===== config.mk =====
export PLATFORM = ihp-sg13g2
export DESIGN_NAME = battleship_game_ctrl
export DESIGN_NICKNAME = d
export VERILOG_FILES = /design/src/rtl/battleship_game_ctrl.sv
export SDC_FILE = /design/constraint.sdc
export NUM_CORES = 1
export LEC_CHECK = 0
export BUFFER_PORTS_ARGS = -buffer_cell sg13g2_buf_2
export CORE_ASPECT_RATIO = 1.5
export CORE_MARGIN = 24
export CORE_UTILIZATION = 58
export CTS_BUF_LIST = sg13g2_buf_8 sg13g2_buf_16
export CTS_CLUSTER_DIAMETER = 100
export DETAILED_ROUTE_END_ITERATION = 7
export GPL_TIMING_DRIVEN = 0
export PLACE_DENSITY = 0.8
export SYNTH_ARGS = -nofsm -noshare
export SYNTH_HDL_FRONTEND = slang
export SYNTH_SLANG_ARGS = --single-unit

===== constraint.sdc =====
create_clock -name clk -period 5.5 [get_ports clk]
set_clock_uncertainty 0.05 [all_clocks]
set_input_delay 0.275 -clock clk [delete_from_list [all_inputs] [get_ports clk]]
set_output_delay 0.275 -clock clk [all_outputs]
set_load 0.01 [all_outputs]

===== src/rtl/battleship_game_ctrl.sv =====
// battleship_game_ctrl: two-player battleship referee (define BATTLESHIP_EXTRA_TURN_EN to let a non-final hit keep the turn)
module battleship_game_ctrl #(
  parameter int GRID_N = 9,
  parameter int NUM_SHIPS = 4,
  parameter int SHIP_LEN = 3,
  localparam int RW = $clog2(GRID_N),
  localparam int CW = $clog2(NUM_SHIPS * SHIP_LEN + 1)
) (
  input  logic          clk,
  input  logic          reset,
  input  logic          cmd_valid,
  output logic          cmd_ready,
  input  logic          cmd_fire,
  input  logic [RW-1:0] cmd_row,
  input  logic [RW-1:0] cmd_col,
  input  logic          cmd_vert,
  input  logic          rd_player,
  input  logic [RW-1:0] rd_row,
  input  logic [RW-1:0] rd_col,
  output logic [1:0]    rd_cell,
  output logic [2:0]    phase,
  output logic          resp_valid,
  output logic [1:0]    resp_code,
  output logic          winner,
  output logic [CW-1:0] remain_p1,
  output logic [CW-1:0] remain_p2
);
`ifdef BATTLESHIP_EXTRA_TURN_EN
  localparam bit EXTRA_TURN = 1'b1;
`else
  localparam bit EXTRA_TURN = 1'b0;
`endif
  localparam int CELLS = GRID_N * GRID_N;
  localparam int AW = $clog2(CELLS);
  localparam int IW = $clog2(SHIP_LEN);
  localparam int SW = $clog2(NUM_SHIPS + 1);
  localparam logic [CW-1:0] TOTAL = CW'(NUM_SHIPS * SHIP_LEN);
  localparam logic [RW:0] GN = (RW + 1)'(GRID_N);
  localparam logic [RW:0] SL = (RW + 1)'(SHIP_LEN);

  typedef enum logic [2:0] {S_CLEAR, S_IDLE, S_CHECK, S_WRITE, S_FIRE, S_RESP} state_t;

  state_t state, state_nx;
  logic [1:0] board [2][CELLS];
  logic [AW-1:0] clr_idx, cell_addr, rd_addr, waddr;
  logic [RW-1:0] cur_row, cur_col, cell_r, cell_c;
  logic cur_vert, cur_player, conflict;
  logic [IW-1:0] idx;
  logic [SW-1:0] ships;
  logic [CW-1:0] remain [2];
  logic [1:0] cell_val, wdata, we;
  logic is_place, bad_coord, oob, reject, last_idx, conflict_any, rd_ok;

  assign remain_p1 = remain[0];
  assign remain_p2 = remain[1];

  // command decode and the cell currently addressed by a multi-cycle command
  always_comb begin
    is_place = phase[2:1] == 2'b00;
    bad_coord = {1'b0, cmd_row} >= GN || {1'b0, cmd_col} >= GN;
    oob = bad_coord || ({1'b0, cmd_vert ? cmd_row : cmd_col} + SL > GN);
    reject = phase == 3'd4 || (is_place ? (cmd_fire || oob) : (!cmd_fire || bad_coord));
    cell_r = cur_row + (cur_vert ? RW'(idx) : '0);
    cell_c = cur_col + (cur_vert ? '0 : RW'(idx));
    cell_addr = AW'(cell_r) * AW'(GRID_N) + AW'(cell_c);
    cell_val = board[cur_player][cell_addr];
    last_idx = idx == IW'(SHIP_LEN - 1);
    conflict_any = conflict || cell_val != 2'b00;
    rd_ok = {1'b0, rd_row} < GN && {1'b0, rd_col} < GN;
    rd_addr = AW'(rd_row) * AW'(GRID_N) + AW'(rd_col);
  end

  // state register; reset always restarts the board clear
  always_ff @(posedge clk) state <= reset ? S_CLEAR : state_nx;

  // next-state logic
  always_comb begin
    state_nx = state;
    case (state)
      S_CLEAR: state_nx = clr_idx == AW'(CELLS - 1) ? S_IDLE : S_CLEAR;
      S_IDLE:  state_nx = !cmd_valid ? S_IDLE : reject ? S_RESP : is_place ? S_CHECK : S_FIRE;
      S_CHECK: state_nx = !last_idx ? S_CHECK : conflict_any ? S_RESP : S_WRITE;
      S_WRITE: state_nx = last_idx ? S_RESP : S_WRITE;
      S_FIRE:  state_nx = S_RESP;
      S_RESP:  state_nx = S_IDLE;
      default: state_nx = S_CLEAR;
    endcase
  end

  // handshake, response strobe and board write port; a shot turns SHIP into HIT and EMPTY into MISS
  always_comb begin
    cmd_ready = state == S_IDLE;
    resp_valid = state == S_RESP;
    we = 2'b00;
    waddr = state == S_CLEAR ? clr_idx : cell_addr;
    wdata = state == S_CLEAR ? 2'b00 : state == S_FIRE ? {1'b1, cell_val[0]} : 2'b01;
    if (state == S_CLEAR) we = 2'b11;
    else if (state == S_WRITE || (state == S_FIRE && !cell_val[1])) we[cur_player] = 1'b1;
  end

  // board storage, one write port per player
  always_ff @(posedge clk) begin
    if (we[0] && !reset) board[0][waddr] <= wdata;
    if (we[1] && !reset) board[1][waddr] <= wdata;
  end

  // registered display read; a same-cycle write is seen one cycle later
  always_ff @(posedge clk) rd_cell <= reset ? 2'b00 : rd_ok ? board[rd_player][rd_addr] : 2'b00;

  // game bookkeeping: command capture, placement sweep, shot resolution
  always_ff @(posedge clk) begin
    if (reset) begin
      phase <= 3'd0;
      winner <= 1'b0;
      remain[0] <= TOTAL;
      remain[1] <= TOTAL;
      ships <= '0;
      clr_idx <= '0;
      idx <= '0;
      conflict <= 1'b0;
      resp_code <= 2'b00;
      cur_row <= '0;
      cur_col <= '0;
      cur_vert <= 1'b0;
      cur_player <= 1'b0;
    end else begin
      case (state)
        S_CLEAR: clr_idx <= clr_idx + 1'b1;
        S_IDLE: if (cmd_valid) begin
          cur_row <= cmd_row;
          cur_col <= cmd_col;
          cur_vert <= cmd_vert;
          cur_player <= is_place ? phase[0] : ~phase[0];
          idx <= '0;
          conflict <= 1'b0;
          resp_code <= 2'b11;
        end
        S_CHECK: begin
          idx <= last_idx ? '0 : idx + 1'b1;
          conflict <= conflict_any;
        end
        S_WRITE: begin
          idx <= idx + 1'b1;
          if (last_idx) begin
            resp_code <= 2'b00;
            ships <= ships == SW'(NUM_SHIPS - 1) ? '0 : ships + 1'b1;
            if (ships == SW'(NUM_SHIPS - 1)) phase <= phase + 3'd1;
          end
        end
        S_FIRE: if (!cell_val[1]) begin
          resp_code <= {cell_val[0], ~cell_val[0]};
          if (cell_val[0]) remain[cur_player] <= remain[cur_player] - 1'b1;
          if (cell_val[0] && remain[cur_player] == CW'(1)) begin
            phase <= 3'd4;
            winner <= ~cur_player;
          end else if (!(cell_val[0] && EXTRA_TURN)) phase <= {2'b01, ~phase[0]};
        end
        default: ;
      endcase
    end
  end
endmodule

==> reports/qor.csv, run 1 <==
metric,value,unit
status,"complete, no violations",
reg2reg_depth,23,
synth_compound_area_share,3.03,%
cp_data_required_time,5610,ps
finalMaxSlewViolations,0,
p_per_area,146,mW/mm^2
crit_path_max_fanout,8,
core_area,0.0712,mm^2
grt_pass1_wl,165000,um
synth-seq-cells,367,
layout_setup_ws,113,ps
synth_warnings,1,
holdWs,147,ps
vias,18600,
avgRoutedWirePerCell,50.7,um
crit_path_end_kind,flop,
fin_crit_sh,97.9,%
tns,0,ps
arrival,5500,ps
leakagePower,1790,nW
clkTransAtPathRegs,20,ps
yosysSeqAreaShare,43.0,%
netlist.area_leader.share,43.0,%
hold_violations,0,
vdd_drop_max,3.20,mV
dr.pass1.iters,5,
p_total,7.06,mW
start_kind,flop,
synth_xor_area_share,1.67,%
drc,0,
cts-htree-levels,3,
io_buffer_count,33,
rsz0062_at_grt,no,
crit_type,flop to flop,
fin_util,68.1,%
synth_comb_area_leader,multiplexers,
grt.total_usage,15.3,%
clock_latency,280,ps
routed_wl,120000,um
cts_tree,done,
taps,0,
fin_crit,5390,ps
gp_congestion,0.540,
fmax,186,MHz
path_cells,"buf_8, buf_1, buf_8, buf_1, xor2_1, xnor2_1, buf_1, buf_1, buf_1, buf_1, buf_1, mux4_1, mux4_1, mux4_1, mux2_2, buf_8, o21ai_1, buf_8, buf_1, buf_16, buf_1, nand4_1, mux2_1",
drv_fanout,0,
dpl.hpwl,95100,um
nNetsFinal,2392,
die_y,377,um
cp_common_cell,buf_1,
ys_top_cells_by_area,"dfrbpq_1 43%, mux4_1 19%, mux2_1 15%",
slew_headroom,73.7,%
grt_start_max_net_pins,9,
syn_area,0.0418,mm^2
postCtsHoldBufs,0,
antenna_left,0,
muxShareOfSynthArea,33.8,%
hp-class,primary input to flop,
grt_overflow_total,0,
antenna_found_initial,0,
cts_inserted_buffers,55,
maxCapViolCount,0,
slowest_delay,410,ps
die_x,267,um
synthCells,1763,
grt_pass1_vias,17500,
initial_utilization,58.8,%
tightest_slew,659,ps
synth_area_per_cell,23.7,um^2
yosys.area.top_type,dfrbpq_1,
cpMaxStageDelayCell,buf_1,
synthSimpleGateAreaFrac,9.48,%
cts_setup_buffers,0,
die_area,0.101,mm^2
setup_viol,0,
ios,40,
drt-initial-drc-count,2186,
hold_path_depth,3,
fp-row-count,86,
routed_via_density,7.85,
cts_buffer_depth,3,
cts_num_sinks,367,
clock-root-buffer,buf_16,
antenna_cells,0,
place_ws,-452,ps
area_growth_syn_to_layout,15.9,%
drive_gt1_share,9.49,%
synth.distinct_cells,43,
## where the power goes
part | total, mW | internal, mW | switching [mW]
Sequential | 3.72 | 3.69 | 0.0289
Combinational | 0.999 | 0.459 | 0.540
Clock | 2.33 | 1.51 | 0.825
## repair_timing
action / in CTS / in global routing
gates resized for setup: 2 / 4
pin swaps: 0 / 0
endpoints found under the setup margin: 80 / 75
## registers in the layout, indices dropped and copies added (netlist names), named ones only
register and flops:
board 324, remain 8, clr_idx 7, cur_col 4, cur_row 4, phase 3, ships 3, state 3
idx 2, rd_cell 2, resp_code 2, conflict 1, cur_player 1, cur_vert 1, winner 1
## final timing paths
kind / startpoint / endpoint / slack (ps)
hold reg to reg: ships[2] / ships[2] / 230
setup reg to reg: idx[0] / board[0][158] / 110
hold / removal: cmd_col[2] / cur_col[2] / 150
setup / recovery: idx[0] / board[0][158] / 110
## stage by stage
stage | cells | area [um^2]
6_report | 2371 | 48500
5_1_grt | 2371 | 48500
4_1_cts | 2371 | 48500
3_5_place_dp | 2313 | 45900
3_3_place_gp | 2162 | 44800
2_1_floorplan | 2129 | 44500
## worst max-delay path: cells and delay by family, from the launching register on
family / cells / cell delay [ps]
muxes: 5 / 1140
AOI/OAI and AO/OA: 1 / 140
DFF: 1 / 180
buffers and inverters: 14 / 3020
and+or+nand+nor: 1 / 390
xor gates and xnor gates: 2 / 330
## per-layer routing
metal	wire [um]	vias up	track usage [%]
Metal1	-	8034	-
Metal2	56900	8977	39.6
Metal3	41100	1534	18.3
Metal5	413	-	0
Metal4	21900	67	6.60
## logic make-up after synthesis
| family | Yosys count |
|---|---|
| other | 1 |
| flip-flops | 367 |
| AO/OA/AOI/OAI | 125 |
| XOR/XNOR | 48 |
| AND/OR/NAND/NOR | 430 |
| buffers and inverters | 240 |
| multiplexers | 552 |
## cell usage in the layout, fill, tap and decap left out, drive strengths merged, types with 51 or more instances in the layout
master    n
nor2     52
dfrbpq  367
nand2    66
mux2    345
nand3   125
buf     458
tiehi   367
mux4    207
nand4    68
a21oi    51
## final cells by class
class	count	area (um^2)
Buffer	223	3670
Clock buffer	57	2590
Clock inverter	1	5.44
Fill cell	2995	22700
Inverter	17	94.3
Multi-Input combinational cell	1155	20100
Sequential cell	367	18000
Tie cell	367	2660
Timing Repair Buffer	184	1410
## cell usage after synthesis, drive strengths merged
cell           n
nand2b        16
mux2         345
or4            2
mux4         207
dfrbpq       367
xor2          15
inv           17
and3           9
xnor2         33
a221oi        12
or2           12
nor2          52
nand4         68
nand3b         7
and4           2
a21o           9
nor3          22
buf          217
nand2         66
nor4           5
dlygate4sd2    6
o21ai         43
nand3        125
a22oi         10
nor2b         24
a21oi         51
and2          17
or3            3
tiehi          1
No activity file was read; power rests on OpenSTA's default activity.
==> run 2: changes to the inputs <==
ABC_AREA = 1   (was unset)
PLACE_DENSITY = 0.79   (was 0.8)
==> reports/qor.csv, run 2 <==
metric,value,unit,change
drt-initial-drc-count,6776,,+210%
ios,40,,unchanged
synth_common_cells,"1,212 x nand2_1, 367 x dfrbpq_1, 331 x nand4_1",,
syn_area,0.0482,mm^2,+15%
die_y,401,um,+6.4%
cts_buffer_depth,3,,unchanged
gp_congestion,0.783,,+45%
mostFrequentLayoutCells,"1,212 x nand2_1, 490 x buf_1, 367 x dfrbpq_1, 367 x tiehi, 331 x nand4_1",,
fin_crit_sh,99.4,%,+1.4 points
finalMaxSlewViolations,0,,unchanged
routed_via_density,7.76,,-1.1%
routed_wl,215000,um,+79%
drive_gt1_share,8.14,%,-1.3 points
cpMaxStageDelayCell,buf_1,,
clock_latency,330,ps,+50 ps
grt_pass1_wl,282000,um,+71%
swShare,19.6,%,-0.13 points
netlist.area_leader.share,37.3,%,-5.7 points
die_x,283,um,+6.0%
dr.pass1.iters,8,,+3
yosysSeqAreaShare,37.3,%,-5.7 points
fin_crit,5460,ps,+78.1 ps
antenna_left,0,,unchanged
route.metal4.wl,60200,um,+180%
synth_area_per_cell,12.8,um^2,-46%
crit_type,flop to flop,,
die_area,0.114,mm^2,+13%
arrival,5610,ps,+110 ps
nNetsFinal,4540,,+90%
synth_top_flop_cell,dfrbpq_1,,
failed_checks,design-rule violations,,
vias,35100,,+88%
yosys.area.top_type,dfrbpq_1,,
rsz0062_at_grt,no,,
cp_data_required_time,5640,ps,+30 ps
grt_pass1_vias,30000,,+71%
holdWs,114,ps,-33.0 ps
slew_headroom,69.5,%,-4.2 points
cts_inserted_buffers,55,,unchanged
yosysMostFrequentCell,nand2_1,,
regMostFlops,board,,
antenna_cells,0,,unchanged
setup_viol,0,,unchanged
cts_num_sinks,367,,unchanged
hp-class,primary input to flop,,
tightest_slew,764,ps,+106 ps
grt_overflow_total,0,,unchanged
core_area,0.0818,mm^2,+15%
drv_fanout,0,,unchanged
largest_reg_flops,324,,unchanged
power_frac_seq,55.9,%,+3.1 points
p_per_area,116,mW/mm^2,-21%
synth_warnings,1,,unchanged
initial_utilization,58.9,%,+0.14 points
fillers,4408,,+47%
synth.distinct_cells,37,,-14%
fmax,183,MHz,-1.4%
grt.total_usage,23.9,%,+8.5 points
postCtsHoldBufs,0,,unchanged
vdd_drop_max,5.17,mV,+62%
fin_util,68.4,%,+0.27 points
io_buffer_count,35,,+6.1%
drc,266,,+266
dpl.hpwl,171000,um,+80%
power.switching,1.27,mW,-8.9%
final_common_cell,nand2_1,,
grt_start_max_net_pins,9,,unchanged
synthCells,3758,,+110%
largestRegisters,"board (324), remain (8), clr_idx (7)",,
crit_path_max_fanout,8,,unchanged
avgRoutedWirePerCell,47.6,um,-6.2%
start_kind,flop,,
wirelength_metal2,68900,um,+21%
intPower,5.20,mW,-8.2%
pwr-share-comb,7.4,%,-6.8 points
fp-row-count,92,,+7.0%
leakagePower,1830,nW,+1.9%
maxCapViolCount,0,,unchanged
cts_tree,done,,
clock-root-buffer,buf_16,,
clkTransAtPathRegs,30,ps,about the same
highest_layer,Metal5,,
p_clk_share,36.7,%,+3.6 points
crit_path_end_kind,flop,,
dr_wl_metal3,71500,um,+74%
area_growth_syn_to_layout,16.1,%,
taps,0,,unchanged
slowest_delay,450,ps,+40 ps
ys_top_cells_by_area,"dfrbpq_1 37%, nand2_1 18%, nand4_1 7.5%",,
status,"complete, but fails checks",,
cp_common_cell,buf_1,,
antenna_found_initial,0,,unchanged
cts-htree-levels,3,,unchanged
synth-seq-cells,367,,unchanged
hold_violations,0,,unchanged
run 2: changes by cell type after synthesis, moves of 42 or more:
cell,before,now
buf_1,104,191
inv_1,16,169
o21ai_1,43,318
nand2_1,63,1212
nand4_1,68,331
mux4_1,207,0
nor3_2,2,63
nor2_1,50,103
mux2_1,343,22
nand2b_1,15,62
nor2b_1,23,69
nand3_1,125,273
a21oi_1,48,269
buf_2,6,48
run 2: worst max-delay path, delay by kind of cell (launching register included):
| family | cells | cell delay, ps |
|---|---|---|
| and+or+nand+nor | 12 | 1150 |
| DFF | 1 | 210 |
| buffers and inverters | 13 | 3270 |
| AOI/OAI and AO/OA | 3 | 390 |
| xor gates and xnor gates | 1 | 110 |
run 2: worst paths after layout:
path	from	to	slack (ps)	cells after the start
max	cur_vert	board[1][142]	40	29
min	cmd_col[3]	cur_col[3]	110	3
max reg2reg	cur_vert	board[1][142]	40	29
min reg2reg	board[0][131]	board[0][131]	230	2
run 2: logic make-up (layout without fill, tap and decap cells):
| group | count (synthesis) | in the layout | share of synthesized area (%) |
|---|---|---|---|
| AND/OR/NAND/NOR | 2223 | 2223 | 39.3 |
| AO/OA/AOI/OAI | 601 | 601 | 11.4 |
| buffers and inverters | 513 | 908 | 10.2 |
| flip-flops | 367 | 367 | 37.3 |
| XOR/XNOR | 31 | 31 | 0.934 |
| multiplexers | 22 | 22 | 0.828 |
| other | 1 | 367 | 0.0151 |
run 2: power by group through the flow:
stage | sequential, mW | clock [mW] | combinational (mW)
after global routing | 3.61 | 2.44 | 0.452
after floorplan | 3.64 | 0 | 0.181
after CTS | 3.61 | 2.34 | 0.414
after global placement | 3.64 | 0 | 0.356
final | 3.61 | 2.37 | 0.477
after detailed placement | 3.65 | 0 | 0.413
run 2: per-layer routing:
| metal | up-vias | track usage, % |
|---|---|---|
| Metal1 | 14100 | - |
| Metal5 | - | 1.86 |
| Metal4 | 1745 | 19.1 |
| Metal3 | 4179 | 31.4 |
| Metal2 | 15100 | 46.5 |
run 2: through the flow:
stage / setup slack [ps] / total power [mW] / cell area (um^2) / TNS [ps] / instances
final: 35.1 / 6.47 / 56000 / 0 / 4519
after global routing: 160 / 6.50 / 56000 / 0 / 4519
after CTS: 235 / 6.37 / 56000 / 0 / 4519
after detailed placement: -18.1 / 4.06 / 53400 / -20.5 / 4461
after global placement: 1880 / 4.00 / 51200 / 0 / 4159
after floorplan: 3160 / 3.83 / 50900 / 0 / 4124
run 2: layout make-up:
class	count	area [um^2]	area share, %
Buffer	339	3920	7.00
Inverter	174	978	1.75
Sequential cell	367	18000	32.1
Tie cell	367	2660	4.76
Clock buffer	57	2590	4.62
Multi-Input combinational cell	2877	25300	45.2
Timing Repair Buffer	337	2510	4.49
Clock inverter	1	5.44	0.00973
run 2: timing repair:
| item | CTS | global route |
|---|---|---|
| setup buffers | 0 | 0 |
| resized for setup | 1 | 2 |
| pin swaps | 0 | 0 |
| endpoints found under the setup margin | 8 | 10 |
